==> config.mk <==
export PLATFORM = asap7
export DESIGN_NAME = keypad_scan_ctrl
export DESIGN_NICKNAME = d
export VERILOG_FILES = /design/src/rtl/keypad_pkg.sv /design/src/rtl/key_fifo.sv /design/src/rtl/keypad_scan_ctrl.sv
export SDC_FILE = /design/constraint.sdc
export NUM_CORES = 1
export LEC_CHECK = 0
export BUFFER_PORTS_ARGS = -buffer_cell BUFx2_ASAP7_75t_R
export CAP_MARGIN = 20
export CORE_MARGIN = 2.5
export CORE_UTILIZATION = 56
export CORNER = BC
export DETAILED_ROUTE_END_ITERATION = 8
export GPL_ROUTABILITY_DRIVEN = 0
export PLACE_DENSITY = 0.76
export SYNTH_ARGS = -nofsm -noshare
export SYNTH_HDL_FRONTEND = slang
export SYNTH_SLANG_ARGS = --single-unit
==> constraint.sdc <==
# times in ps, capacitances in fF
create_clock -name clk -period 530 [get_ports clk]
set_clock_uncertainty 10 [all_clocks]
set_input_delay 53 -clock clk [delete_from_list [all_inputs] [get_ports clk]]
set_output_delay 53 -clock clk [all_outputs]
set_load 0.5 [all_outputs]
==> src/rtl/keypad_pkg.sv <==
// Shared types and helpers for the keypad scan controller.
// Optional auto-repeat is enabled by defining KEYPAD_AUTOREPEAT_EN.
package keypad_pkg;

    localparam int ROWS = 4;
    localparam int COLS = 4;

    typedef logic [3:0] key_code_t;

    typedef enum logic [2:0] {
        DRIVE,
        SAMPLE,
        DEBOUNCE,
        PUSH,
        HELD
    } scan_state_t;

    // Multi-row presses resolve to the lowest row index.
    function automatic logic [1:0] lowest_row_idx(input logic [ROWS-1:0] rows);
        logic [1:0] idx;
        idx = 2'd0;
        for (int i = ROWS - 1; i >= 0; i--) begin
            if (rows[i]) idx = 2'(i);
        end
        return idx;
    endfunction

    function automatic logic [COLS-1:0] col_onehot(input logic [1:0] idx);
        logic [COLS-1:0] v;
        v = '0;
        v[idx] = 1'b1;
        return v;
    endfunction

endpackage

==> src/rtl/key_fifo.sv <==
// Synchronous FIFO with a registered head word; push and pop in the same
// cycle are both honoured, including a push into a full FIFO that is popping.
module key_fifo #(
    parameter int DEPTH = 4,
    parameter int WIDTH = 4
) (
    input  logic             clk,
    input  logic             rst_n,
    input  logic             i_push,
    input  logic [WIDTH-1:0] i_data,
    input  logic             i_pop,
    output logic [WIDTH-1:0] o_data,
    output logic             o_valid,
    output logic             o_full
);

    localparam int AW = $clog2(DEPTH);

    logic [WIDTH-1:0] r_mem [DEPTH];
    logic [AW-1:0]    r_wr_ptr;
    logic [AW-1:0]    r_rd_ptr;
    logic [AW:0]      r_count;
    logic [WIDTH-1:0] r_head;

    logic             w_pop_ok;
    logic             w_push_ok;
    logic [AW-1:0]    w_rd_ptr_next;

    assign o_full        = (r_count == (AW+1)'(DEPTH));
    assign w_pop_ok      = i_pop && (r_count != '0);
    assign w_push_ok     = i_push && (!o_full || w_pop_ok);
    assign w_rd_ptr_next = r_rd_ptr + AW'(w_pop_ok);

    always_ff @(posedge clk) begin
        if (w_push_ok) r_mem[r_wr_ptr] <= i_data;
    end

    // Head register looks ahead to the next read slot, bypassing a write to it.
    always_ff @(posedge clk or negedge rst_n) begin
        if (!rst_n) begin
            r_wr_ptr <= '0;
            r_rd_ptr <= '0;
            r_count  <= '0;
            r_head   <= '0;
        end else begin
            if (w_push_ok) r_wr_ptr <= r_wr_ptr + AW'(1);
            r_rd_ptr <= w_rd_ptr_next;
            r_count  <= r_count + (AW+1)'(w_push_ok) - (AW+1)'(w_pop_ok);
            if (w_push_ok && (r_wr_ptr == w_rd_ptr_next)) r_head <= i_data;
            else                                          r_head <= r_mem[w_rd_ptr_next];
        end
    end

    assign o_data  = r_head;
    assign o_valid = (r_count != '0);

endmodule

==> src/rtl/keypad_scan_ctrl.sv <==
// 4x4 keypad scanner: column drive, settle, debounce, encode, FIFO delivery.
// Define KEYPAD_AUTOREPEAT_EN to re-push a held key every REPEAT_CYC cycles.
module keypad_scan_ctrl
    import keypad_pkg::*;
#(
    parameter int SETTLE_CYC   = 4,
    parameter int DEBOUNCE_CYC = 16,
    parameter int FIFO_DEPTH   = 4
) (
    input  logic            clk,
    input  logic            rst_n,
    input  logic [ROWS-1:0] row,
    output logic [COLS-1:0] col,
    output key_code_t       key_code,
    output logic            key_valid,
    input  logic            key_ready,
    output logic            overflow,
    input  logic            clr_overflow,
    output logic            pressed
);

    localparam int CNT_MAX = (SETTLE_CYC > DEBOUNCE_CYC) ? SETTLE_CYC : DEBOUNCE_CYC;
    localparam int CW      = $clog2(CNT_MAX + 1);

    logic [ROWS-1:0] r_row_meta;
    logic [ROWS-1:0] r_row_s;
    scan_state_t     r_state;
    logic [CW-1:0]   r_cnt;
    logic [1:0]      r_col_idx;
    logic [COLS-1:0] r_col;
    logic [ROWS-1:0] r_snap;
    key_code_t       r_code;
    logic            r_pressed;
    logic            r_overflow;

    logic            w_push;
    logic            w_pop;
    logic            w_full;

`ifdef KEYPAD_AUTOREPEAT_EN
    localparam int REPEAT_CYC = 1024;
    localparam int RW         = $clog2(REPEAT_CYC);
    logic [RW-1:0]   r_rep_cnt;
    logic            r_rep_fire;
    assign w_push = (r_state == PUSH) || r_rep_fire;
`else
    assign w_push = (r_state == PUSH);
`endif

    assign w_pop = key_valid && key_ready;

    always_ff @(posedge clk or negedge rst_n) begin
        if (!rst_n) begin
            r_row_meta <= '0;
            r_row_s    <= '0;
        end else begin
            r_row_meta <= row;
            r_row_s    <= r_row_meta;
        end
    end

    always_ff @(posedge clk or negedge rst_n) begin
        if (!rst_n) begin
            r_state   <= DRIVE;
            r_cnt     <= '0;
            r_col_idx <= 2'd0;
            r_col     <= col_onehot(2'd0);
            r_snap    <= '0;
            r_code    <= '0;
            r_pressed <= 1'b0;
`ifdef KEYPAD_AUTOREPEAT_EN
            r_rep_cnt  <= '0;
            r_rep_fire <= 1'b0;
`endif
        end else begin
`ifdef KEYPAD_AUTOREPEAT_EN
            r_rep_fire <= 1'b0;
`endif
            case (r_state)
                DRIVE: begin
                    if (r_cnt == CW'(SETTLE_CYC - 1)) begin
                        r_cnt   <= '0;
                        r_state <= SAMPLE;
                    end else begin
                        r_cnt <= r_cnt + CW'(1);
                    end
                end
                SAMPLE: begin
                    if (r_row_s == '0) begin
                        r_col_idx <= r_col_idx + 2'd1;
                        r_col     <= col_onehot(r_col_idx + 2'd1);
                        r_state   <= DRIVE;
                    end else begin
                        r_snap  <= r_row_s;
                        r_code  <= {lowest_row_idx(r_row_s), r_col_idx};
                        r_cnt   <= '0;
                        r_state <= DEBOUNCE;
                    end
                end
                // The SAMPLE cycle already matched, so DEBOUNCE_CYC-1 more are needed.
                DEBOUNCE: begin
                    if (r_row_s != r_snap) begin
                        r_cnt   <= '0;
                        r_state <= DRIVE;
                    end else if (r_cnt == CW'(DEBOUNCE_CYC - 2)) begin
                        r_cnt     <= '0;
                        r_pressed <= 1'b1;
                        r_state   <= PUSH;
                    end else begin
                        r_cnt <= r_cnt + CW'(1);
                    end
                end
                PUSH: begin
                    r_cnt   <= '0;
                    r_state <= HELD;
`ifdef KEYPAD_AUTOREPEAT_EN
                    r_rep_cnt <= '0;
`endif
                end
                HELD: begin
                    if (r_row_s != '0) begin
                        r_cnt <= '0;
                    end else if (r_cnt == CW'(DEBOUNCE_CYC - 1)) begin
                        r_cnt     <= '0;
                        r_pressed <= 1'b0;
                        r_col_idx <= r_col_idx + 2'd1;
                        r_col     <= col_onehot(r_col_idx + 2'd1);
                        r_state   <= DRIVE;
                    end else begin
                        r_cnt <= r_cnt + CW'(1);
                    end
`ifdef KEYPAD_AUTOREPEAT_EN
                    if (r_row_s == r_snap) begin
                        if (r_rep_cnt == RW'(REPEAT_CYC - 1)) begin
                            r_rep_cnt  <= '0;
                            r_rep_fire <= 1'b1;
                        end else begin
                            r_rep_cnt <= r_rep_cnt + RW'(1);
                        end
                    end else begin
                        r_rep_cnt <= '0;
                    end
`endif
                end
                default: r_state <= DRIVE;
            endcase
        end
    end

    // A simultaneous pop makes room, so only an unpopped full FIFO drops the code.
    always_ff @(posedge clk or negedge rst_n) begin
        if (!rst_n) begin
            r_overflow <= 1'b0;
        end else if (w_push && w_full && !w_pop) begin
            r_overflow <= 1'b1;
        end else if (clr_overflow) begin
            r_overflow <= 1'b0;
        end
    end

    key_fifo #(
        .DEPTH (FIFO_DEPTH),
        .WIDTH ($bits(key_code_t))
    ) u_fifo (
        .clk     (clk),
        .rst_n   (rst_n),
        .i_push  (w_push),
        .i_data  (r_code),
        .i_pop   (w_pop),
        .o_data  (key_code),
        .o_valid (key_valid),
        .o_full  (w_full)
    );

    assign col      = r_col;
    assign pressed  = r_pressed;
    assign overflow = r_overflow;

endmodule

==> results of run 1 <==
==> routing by layer <==
layer | GRT usage [%] | wire, um
M7 | 0 | 0
M4 | 1.61 | 42
M6 | 0 | 0
M5 | 1.62 | 16
M2 | 9.16 | 261
M3 | 9.04 | 329
==> worst max-delay path: cells and delay by family, from the launching register on <==
kind	cells	cell delay (ps)
buffers and inverters	1	6
flip-flops	1	60
AND/OR/NAND/NOR	4	101
AO/OA/AOI/OAI	2	69
==> final timing paths <==
| kind | slack (ps) | cells past startpoint | to | start |
|---|---|---|---|---|
| setup / recovery | 269 | 7 | u_fifo.o_data[3]$_DFF_PN0_ | u_fifo.r_count[2]$_DFF_PN0_ |
| hold reg to reg | 21 | 1 | r_row_s[0]$_DFF_PN0_ | r_row_meta[0]$_DFF_PN0_ |
| hold / removal | 6 | 2 | r_row_meta[0]$_DFF_PN0_ | row[0] |
| setup reg to reg | 269 | 7 | u_fifo.o_data[3]$_DFF_PN0_ | u_fifo.r_count[2]$_DFF_PN0_ |
| min in group asynchronous | 22 | 1 | u_fifo.o_data[0]$_DFF_PN0_ | rst_n |
| max in group asynchronous | 429 | 1 | col[0]$_DFFE_PN1P_ | rst_n |
==> metrics by stage <==
| step | hold WS, ps | std cells | setup WS, ps |
|---|---|---|---|
| 6_report | 5.61 | 427 | 269 |
| 5_1_grt | 2.28 | 427 | 262 |
| 4_1_cts | 0.0358 | 426 | 270 |
| 3_5_place_dp | 21.5 | 406 | 273 |
| 3_3_place_gp | 21.0 | 406 | 275 |
| 2_1_floorplan | 17.2 | 335 | 283 |
==> timing repair <==
action | in CTS | in global routing
hold endpoints to repair | 4 | 1
hold buffers | 4 | 1
setup buffers | 0 | 0
==> Yosys cell counts <==
cell         instances
NAND2x1             40
TIEHIx1              1
XNOR2x2             12
INVx5                1
OR3x1               10
BUFx3                1
DFFASRHQNx1         43
INVx1               44
OA31x2               5
OR5x1                1
NAND3x1              1
AND3x4               1
OAI22x1              2
BUFx2                7
OR4x1                1
BUFx6f               1
OA21x2              23
AOI221x1             1
OR2x2                1
AND4x2               1
NOR2x1               7
AND5x1               2
AOI21x1             10
OAI21x1              6
AND2x2               8
AND3x1              16
AND4x1               3
AOI22x1              2
NOR2x2               1
AO21x1              15
DFFHQNx1            16
OA211x2              9
OR3x4                1
==> sequential cells by signal, summed over array words and instances, names as in the netlist <==
name	flops
r_code	4
u_fifo.r_wr_ptr	2
r_row_s	4
r_state	3
u_fifo.r_mem	16
overflow	1
r_row_meta	4
u_fifo.o_data	4
u_fifo.r_rd_ptr	2
pressed	1
r_cnt	5
r_col_idx	2
u_fifo.r_count	3
col	4
r_snap	4
==> power breakdown <==
| group | leakage (uW) | internal, uW | switching, uW | total (uW) |
|---|---|---|---|---|
| combinational | 0.0171 | 170 | 152 | 321 |
| sequential | 0.00707 | 231 | 57.9 | 289 |
| clock | 0.00153 | 81.5 | 63.3 | 145 |
==> logic make-up after synthesis <==
logic type	Yosys count	synth area share (%)
compound gates	73	19.7
xor+xnor	12	4.49
buf+inv	54	6.46
flops	59	48.9
other cells	1	0.102
simple gates	94	20.3
==> layout make-up <==
cell class                 instances  area share, %
clock buffer                      14           3.55
clock inverter                     2          0.296
inverter                          45           4.11
multi-input combinational        179           38.7
sequential                        59           42.5
tap                               62           3.67
tie                               43           3.81
timing repair buffer              23           3.40
==> impl_metrics.env, run 1 <==
export IMPL_outcome="finished, final reports clean"
export IMPL_p_leak_uw=0.0257
export IMPL_criticalPathCategory="reg -> reg"
export IMPL_synthDominantCellAreaShare_pct=38.0
export IMPL_routed_via_density=6.12
export IMPL_die_h_um=13.7
export IMPL_slowest_delay_ps=60
export IMPL_worstSkewPairLatency_ps=45
export IMPL_clk_pin_slew_ps=25
export IMPL_grt_overflow_total=0
export IMPL_relSlewSlack_pct=54.7
export IMPL_regArea_um2=21.0
export IMPL_fin_area_um2=49.3
export IMPL_cts_tree="built"
export IMPL_crit_path_cell_trace="AND3x4 -> INVx5 -> AND4x2 -> OR3x1 -> AOI221x1 -> NAND2x1 -> OA31x2"
export IMPL_rsz0062_at_grt="false"
export IMPL_final_core_util_pct=67.8
export IMPL_grt_pass1_wl_um=1130
export IMPL_cp_slowest_cell="DFFASRHQNx1"
export IMPL_drt_iter0_markers=45
export IMPL_tightest_slew_ps=145
export IMPL_drt_first_pass_iters=4
export IMPL_multi_input_area_um2=19.1
export IMPL_fin_total_pwr_uw=755
export IMPL_period_share_pct=49.2
export IMPL_setup_viol=0
export IMPL_drc=0
export IMPL_clock_fmax_ghz=3.83
export IMPL_maxCapViolCount=0
export IMPL_hp_class="in -> reg"
export IMPL_ys_seq_area_share_pct=48.9
export IMPL_drt_wl_total_um=649
export IMPL_final_net_count=368
export IMPL_vias=2614
export IMPL_fillCellCount=375
export IMPL_die_x_um=13.7
export IMPL_cts_buffers=9
export IMPL_fp_row_count=31
export IMPL_yosys_warnings=1
export IMPL_final_common_cell="INVx1"
export IMPL_diodes=0
export IMPL_mostFrequentLayoutCells="INVx1, DFFASRHQNx1, TIEHIx1, NAND2x1, BUFx2"
export IMPL_worstPathArrival_ps=282
export IMPL_clock_sinks=59
export IMPL_area_growth_pct=15.1
export IMPL_synth_cell_types=33
export IMPL_worstSetupEndpointType="flop"
export IMPL_syn_avg_cell_area_um2=0.146
export IMPL_period_needed_ps=261
export IMPL_yosys_top_cells_area="DFFASRHQNx1, DFFHQNx1, NAND2x1"
export IMPL_design_portCount=19
export IMPL_yosys_area_top_type="DFFASRHQNx1"
export IMPL_grt_max_degree=44
export IMPL_track_usage_pct=4.41
export IMPL_clk_path_buf_depth=2
export IMPL_coreArea_um2=72.8
export IMPL_worstSetupStartpointType="flop"
export IMPL_initial_core_util_pct=58.9
export IMPL_post_drt_wl_per_cell_um=1.52
export IMPL_p_per_area_nw_per_um2=15300
export IMPL_cts_resized=0
export IMPL_cts_root_buf="BUFx2"
export IMPL_antenna_left=0
export IMPL_drive_gt1_share_pct=27.9
export IMPL_h_tree_depth=3
export IMPL_ir_worst_vdd_mv=4.31
export IMPL_cp_required_ps=551
export IMPL_post_dp_cell_area_um2=47.1
export IMPL_io_buffers=18
export IMPL_dp_hpwl_um=492
export IMPL_synthesis_area_um2=42.9
export IMPL_die_area_um2=189
export IMPL_syn_inst=293
export IMPL_grt_pass1_vias=2569
export IMPL_setup_tns_ps=0
export IMPL_cp_max_fo=8
export IMPL_maxSlewViolCount=0
export IMPL_hold_violations=0
export IMPL_ys_ff_latch=59
Power figures use the tool's default switching activity.
==> run 2: changes to the inputs <==
--- a/config.mk
+++ b/config.mk
@@ -5,14 +5,15 @@
 export SDC_FILE = /design/constraint.sdc
 export NUM_CORES = 1
 export LEC_CHECK = 0
+export ABC_AREA = 1
 export BUFFER_PORTS_ARGS = -buffer_cell BUFx2_ASAP7_75t_R
 export CAP_MARGIN = 20
 export CORE_MARGIN = 2.5
-export CORE_UTILIZATION = 56
+export CORE_UTILIZATION = 55
 export CORNER = BC
 export DETAILED_ROUTE_END_ITERATION = 8
 export GPL_ROUTABILITY_DRIVEN = 0
-export PLACE_DENSITY = 0.76
+export PLACE_DENSITY = 0.78
 export SYNTH_ARGS = -nofsm -noshare
 export SYNTH_HDL_FRONTEND = slang
 export SYNTH_SLANG_ARGS = --single-unit
==> constraint.sdc (replaced) <==
# times in ps, capacitances in fF
create_clock -name clk -period 223 [get_ports clk]
set_clock_uncertainty 10 [all_clocks]
set_input_delay 22.3 -clock clk [delete_from_list [all_inputs] [get_ports clk]]
set_output_delay 22.3 -clock clk [all_outputs]
set_load 0.5 [all_outputs]
==> run 2 against run 1 <==
Clock power grew 57%. Sequential share of layout area is 4.7 points lower. Wire length is 16% higher. Hold slack worse by 0.086 ps. Sequential cell count did not move. Critical path depth grew 2. Critical endpoint is now u_fifo.o_data[2]$_DFF_PN0_.
==> impl_metrics.env, run 2 <==
export IMPL_outcome="finished, final reports clean"
export IMPL_ys_ff_latch=59
export IMPL_yosys_top_cells_count="NOR2x1, DFFASRHQNx1, INVx1"
export IMPL_endpoint="u_fifo.o_data[2]$_DFF_PN0_"
export IMPL_rrSetupSlack_ps=7
export IMPL_cp_slowest_cell="DFFASRHQNx1"
export IMPL_fin_area_um2=55.5
export IMPL_die_area_um2=200
export IMPL_post_drt_wl_per_cell_um=1.50
export IMPL_period_share_pct=96.9
export IMPL_worstSetupStartpointType="flop"
export IMPL_yosys_area_top_type="DFFASRHQNx1"
export IMPL_ys_seq_area_share_pct=45.6
export IMPL_setup_viol=0
export IMPL_wl_m3_um=380
export IMPL_m2Wirelength_um=300
export IMPL_grt_max_degree=28
export IMPL_dp_hpwl_um=543
export IMPL_synthDominantCellAreaShare_pct=35.4
export IMPL_synth_most_common_cell="NOR2x1"
export IMPL_r2r_end="u_fifo.o_data[2]$_DFF_PN0_"
export IMPL_clock_fmax_ghz=4.63
export IMPL_hp_class="in -> reg"
export IMPL_io_buffers=18
export IMPL_vias=2969
export IMPL_die_x_um=14.1
export IMPL_grt_pass1_vias=2776
export IMPL_drc=0
export IMPL_tightest_slew_ps=90.9
export IMPL_clk_pin_slew_ps=23
export IMPL_synth_cell_types=30
export IMPL_final_net_count=439
export IMPL_antenna_left=0
export IMPL_p_per_area_nw_per_um2=35400
export IMPL_critical_path_startpoint="u_fifo.r_count[1]$_DFF_PN0_"
export IMPL_syn_avg_cell_area_um2=0.143
export IMPL_relSlewSlack_pct=71.6
export IMPL_clk_path_buf_depth=2
export IMPL_synthArstFlopShare_pct=72.9
export IMPL_maxCapViolCount=0
export IMPL_fp_row_count=33
export IMPL_clock_sinks=59
export IMPL_rsz0062_at_grt="true"
export IMPL_ys_flop_type="DFFASRHQNx1"
export IMPL_worst_hold_slack_ps=5.52
export IMPL_diodes=0
export IMPL_wl_m4_um=57
export IMPL_cp_max_fo=5
export IMPL_coreArea_um2=80.8
export IMPL_period_needed_ps=216
export IMPL_yosys_top_cells_area="DFFASRHQNx1, DFFHQNx1, NOR2x1"
export IMPL_p_leak_uw=0.0279
export IMPL_routed_via_density=5.91
export IMPL_grt_pass1_wl_um=1300
export IMPL_mostFrequentLayoutCells="BUFx2, NOR2x1, INVx1, DFFASRHQNx1, TIEHIx1"
export IMPL_die_h_um=14.1
export IMPL_drt_wl_total_um=754
export IMPL_worstSkewPairLatency_ps=45
export IMPL_cp_required_ps=245
export IMPL_syn_inst=321
export IMPL_worstRegToRegCells=9
export IMPL_maxSlewViolCount=0
export IMPL_drt_first_pass_iters=2
export IMPL_hold_violations=0
export IMPL_synthesis_area_um2=46.0
export IMPL_worstPathArrival_ps=238
export IMPL_initial_core_util_pct=56.9
export IMPL_drt_iter0_markers=74
export IMPL_cts_tree="built"
export IMPL_ir_worst_vdd_mv=9.44
export IMPL_track_usage_pct=4.95
export IMPL_cts_buffers=9
export IMPL_crit_path_cell_trace="NAND2x2 -> OAI21x1 -> OAI21x1 -> INVx1 -> OAI21x1 -> NAND2x2 -> NAND2x2 -> NAND2x1 -> NAND2x1"
export IMPL_drive_gt1_share_pct=26.1
export IMPL_slowest_delay_ps=54
export IMPL_grt_overflow_total=0
export IMPL_h_tree_depth=3
export IMPL_final_common_cell="BUFx2"
export IMPL_area_growth_pct=20.6
export IMPL_top_regs="u_fifo.r_mem x16, r_cnt x5"
export IMPL_r2r_start="u_fifo.r_count[1]$_DFF_PN0_"
export IMPL_largest_reg_flops=16
export IMPL_worstSetupEndpointType="flop"
export IMPL_yosys_warnings=1
export IMPL_post_dp_cell_area_um2=51.6
export IMPL_design_portCount=19
export IMPL_cts_root_buf="BUFx2"
export IMPL_largest_register="u_fifo.r_mem"
export IMPL_criticalPathCategory="reg -> reg"
==> run 2: cell count changes after synthesis, moves of 10 or more <==
cell,before,now
NOR2x1,7,48
AO21x1,15,31
OA21x2,23,3
OAI21x1,6,17
XNOR2x2,12,0
NAND2x1,40,29
XOR2x2,0,12
AND3x1,16,6
==> run 2: logic make-up after synthesis <==
logic type                after synthesis  synth area share, %
AOI/OAI and AO/OA                      73                 16.8
xor gates and xnor gates               12                 4.19
buffers and inverters                  55                 6.50
DFF                                    59                 45.6
other                                   1               0.0951
and+or+nand+nor                       121                 26.9
==> run 2: through the flow <==
step,setup TNS (ps),util [%],total power (uW),setup slack [ps],std cells
after floorplan,0,-,1560,1.70,363
final,0,68.6,1960,6.94,502
after global placement,0,63.8,1680,10.3,453
after CTS,0,67.5,1930,0.394,494
after global routing,-1.15,68.6,2050,-0.631,502
after detailed placement,0,63.8,1690,4.68,453
==> run 2: critical path: cells and delay by family, from the launching register on <==
family / cells / cell delay [ps]
buffers and inverters: 1 / 17
AO/OA/AOI/OAI: 3 / 53
AND/OR/NAND/NOR: 5 / 68
flip-flops: 1 / 54
==> run 2: what timing repair did <==
| item | CTS | global route |
|---|---|---|
| resized for setup | 0 | 3 |
| setup buffers | 0 | 8 |
| hold endpoints to repair | 34 | 0 |
| hold buffers | 25 | 0 |
| endpoints found under the setup margin | 0 | 4 |
==> run 2: cell type report <==
type | instances | area, um^2
Fill cell | 420 | 25.4
Clock buffer | 11 | 0.846
Timing Repair Buffer | 67 | 5.32
Sequential cell | 59 | 21.0
Inverter | 45 | 2.04
Tap cell | 66 | 1.92
Tie cell | 43 | 1.88
Multi-Input combinational cell | 206 | 22.2
Clock inverter | 5 | 0.306
==> run 2: where the power goes <==
group	switching [uW]	internal, uW	total [uW]	leakage [uW]
combinational	558	459	1020	0.0201
sequential	132	587	718	0.00708
clock	149	78.9	228	0.000701
total	839	1120	1960	0.0279
==> run 2: worst min-delay path by stage <==
| stage | slack (ps) | start | end | depth (start not counted) |
|---|---|---|---|---|
| 4_1_cts | 4 | clr_overflow | overflow$_DFFE_PN0P_ | 5 |
| 5_1_grt | 2 | clr_overflow | overflow$_DFFE_PN0P_ | 5 |
| 6_report | 6 | clr_overflow | overflow$_DFFE_PN0P_ | 5 |
| 3_3_place_gp | 13 | row[1] | r_row_meta[1]$_DFF_PN0_ | 1 |
| 2_1_floorplan | -13 | rst_n | col[0]$_DFFE_PN1P_ | 0 |
| 3_5_place_dp | 13 | row[2] | r_row_meta[2]$_DFF_PN0_ | 1 |
==> run 2: routing by layer <==
layer | part of all wire [%] | GRT usage [%]
M2 | 40 | 10.8
M3 | 50 | 9.78
M4 | 7.6 | 2.14
M5 | 2.1 | 1.42
M6 | 0 | 0
M7 | 0 | 0
==> run 3: changes to the inputs <==
--- a/config.mk
+++ b/config.mk
@@ -8,6 +8,7 @@
 export ABC_AREA = 1
 export BUFFER_PORTS_ARGS = -buffer_cell BUFx2_ASAP7_75t_R
 export CAP_MARGIN = 20
+export CORE_ASPECT_RATIO = 1.2
 export CORE_MARGIN = 2.5
 export CORE_UTILIZATION = 55
 export CORNER = BC
==> run 3 against run 2 <==
Global-route usage shrank 0.17 points. Sequential share of layout area fell by 0.33 points. Hold slack lost 1.5 ps. Clock power is 16% higher. Combinational power about the same. Largest cell class unchanged.
==> impl_metrics.env, run 3 (synthesized netlist as in run 2, its figures left out) <==
export IMPL_worstSetupEndpointType="flop"
export IMPL_mostFrequentLayoutCells="BUFx2, NOR2x1, DFFASRHQNx1, TIEHIx1, INVx1"
export IMPL_drt_first_pass_iters=4
export IMPL_cp_slowest_cell="DFFASRHQNx1"
export IMPL_grt_m4_usage_pct=1.75
export IMPL_drc=0
export IMPL_die_area_um2=200
export IMPL_fp_row_count=36
export IMPL_top_regs="u_fifo.r_mem x16, r_cnt x5"
export IMPL_fillCellCount=439
export IMPL_final_common_cell="BUFx2"
export IMPL_cts_tree="built"
export IMPL_rrSetupSlack_ps=7
export IMPL_cp_max_fo=5
export IMPL_gr_usage_m2_pct=9.15
export IMPL_grt_busiest_layer="M3"
export IMPL_hold_end="overflow$_DFFE_PN0P_"
export IMPL_criticalPathCategory="reg -> reg"
export IMPL_setup_tns_ps=0
export IMPL_cts_buffers=9
export IMPL_area_growth_pct=21.7
export IMPL_pwr_share_seq_pct=35.9
export IMPL_die_h_um=15.0
export IMPL_final_net_count=440
export IMPL_diodes=0
export IMPL_rsz0062_at_grt="false"
export IMPL_clk_pin_slew_ps=26
export IMPL_p_clk_share_pct=13.2
export IMPL_clock_sinks=59
export IMPL_outcome="finished, final reports clean"
export IMPL_setup_viol=0
export IMPL_use_m3_pct=10.6
export IMPL_cp_required_ps=246
export IMPL_worst_hold_slack_ps=4.00
export IMPL_clock_fmax_ghz=4.63
export IMPL_worstHoldStart="clr_overflow"
export IMPL_period_needed_ps=216
export IMPL_worstPathArrival_ps=239
export IMPL_dp_hpwl_um=553
export IMPL_crit_path_cell_trace="BUFx3 -> NAND3x2 -> AOI21x1 -> BUFx6f -> BUFx3 -> NOR3x1 -> OAI21x1 -> NAND2x1 -> NAND2x1 -> NAND2x1"
export IMPL_antenna_left=0
export IMPL_cp_common_cell="NAND2x1"
export IMPL_grt_pass1_vias=2876
export IMPL_setup_slack_ps=6.87
export IMPL_p_per_area_nw_per_um2=35800
export IMPL_grt_pass1_wl_um=1270
export IMPL_p_comb_share_pct=50.9
export IMPL_multi_input_area_um2=22.2
export IMPL_worstRegToRegCells=10
export IMPL_initial_core_util_pct=57.3
export IMPL_clk_path_buf_depth=2
export IMPL_design_portCount=19
export IMPL_vias=2947
export IMPL_routed_via_density=5.79
export IMPL_r2r_start="u_fifo.r_count[0]$_DFF_PN0_"
export IMPL_hold_depth=5
export IMPL_relSlewSlack_pct=74.5
export IMPL_net_switching_power_uw=853
export IMPL_maxCapViolCount=0
export IMPL_io_buffers=18
export IMPL_drive_gt1_share_pct=27.0
export IMPL_h_tree_depth=3
export IMPL_coreArea_um2=80.3
export IMPL_tightest_slew_ps=81.5
export IMPL_ir_worst_vdd_mv=7.33
export IMPL_track_usage_pct=4.78
export IMPL_hold_violations=0
export IMPL_die_x_um=13.3
export IMPL_grt_overflow_total=0
export IMPL_cts_root_buf="BUFx2"
export IMPL_r2r_end="u_fifo.o_data[3]$_DFF_PN0_"
export IMPL_p_int_uw=1150
export IMPL_worstSetupStartpointType="flop"
export IMPL_regArea_um2=21.0
export IMPL_drt_wl_total_um=745
export IMPL_slowest_delay_ps=55
export IMPL_hp_class="in -> reg"
export IMPL_largest_reg_flops=16
export IMPL_p_leak_uw=0.0281
export IMPL_largest_register="u_fifo.r_mem"
export IMPL_grt_max_degree=20
export IMPL_preCtsSetupSlack_ps=5.69
export IMPL_post_drt_wl_per_cell_um=1.46
export IMPL_period_share_pct=96.9
export IMPL_maxSlewViolCount=0
export IMPL_p_sw_share_pct=42.6
export IMPL_worstSkewPairLatency_ps=46
export IMPL_drt_iter0_markers=57
run 3: repair_timing:
item / 4_1_cts / 5_1_grt
hold buffers: 24 / 0
hold endpoints to repair: 25 / 0
setup buffers: 0 / 7
endpoints found under the setup margin: 0 / 6
resized for setup: 0 / 3
run 3: per-layer routing:
| metal | wire length [um] | up-vias |
|---|---|---|
| M3 | 411 | 85 |
| M4 | 43 | 20 |
| M5 | 17 | 0 |
| M7 | 0 | - |
| M1 | - | 1210 |
| M2 | 273 | 1632 |
| M6 | 0 | 0 |
run 3: power by group through the flow:
| stage | registers [uW] | clock network [uW] | logic, uW |
|---|---|---|---|
| after floorplan | 728 | 0 | 833 |
| after global placement | 734 | 0 | 958 |
| after detailed placement | 735 | 0 | 969 |
| after CTS | 723 | 270 | 981 |
| after global routing | 730 | 285 | 1070 |
| final | 719 | 265 | 1020 |
run 3: layout make-up:
class / instances / share of cell area [%]
Multi-Input combinational cell: 206 / 39.6
Tap cell: 72 / 3.75
Inverter: 45 / 3.67
Timing Repair Buffer: 68 / 9.64
Clock inverter: 6 / 0.886
Clock buffer: 10 / 1.59
Sequential cell: 59 / 37.5
Tie cell: 43 / 3.36
run 3: critical path: cells and delay by family (launching register included):
family | cells | cell delay (ps)
flops | 1 | 55
buf+inv | 3 | 56
compound gates | 2 | 24
simple gates | 5 | 54
run 3: stage by stage:
step                      area (um^2)  utilization, %  std cells  power, uW
final                            56.0            69.7        509       2000
after global routing             56.0            69.7        509       2090
after CTS                        55.1            68.6        502       1970
after detailed placement         51.9            64.7        462       1700
after global placement           51.9            64.7        462       1690
after floorplan                  47.8               -        363       1560
run 3: worst max-delay path by stage:
stage,from,to,cells after the start
final,u_fifo.r_count[0]$_DFF_PN0_,u_fifo.o_data[3]$_DFF_PN0_,10
after global routing,u_fifo.r_count[1]$_DFF_PN0_,u_fifo.o_data[2]$_DFF_PN0_,9
after CTS,u_fifo.r_count[0]$_DFF_PN0_,u_fifo.o_data[2]$_DFF_PN0_,9
after detailed placement,u_fifo.r_count[0]$_DFF_PN0_,u_fifo.o_data[0]$_DFF_PN0_,9
after global placement,u_fifo.r_count[0]$_DFF_PN0_,u_fifo.o_data[0]$_DFF_PN0_,9
after floorplan,u_fifo.r_count[1]$_DFF_PN0_,u_fifo.o_data[0]$_DFF_PN0_,10
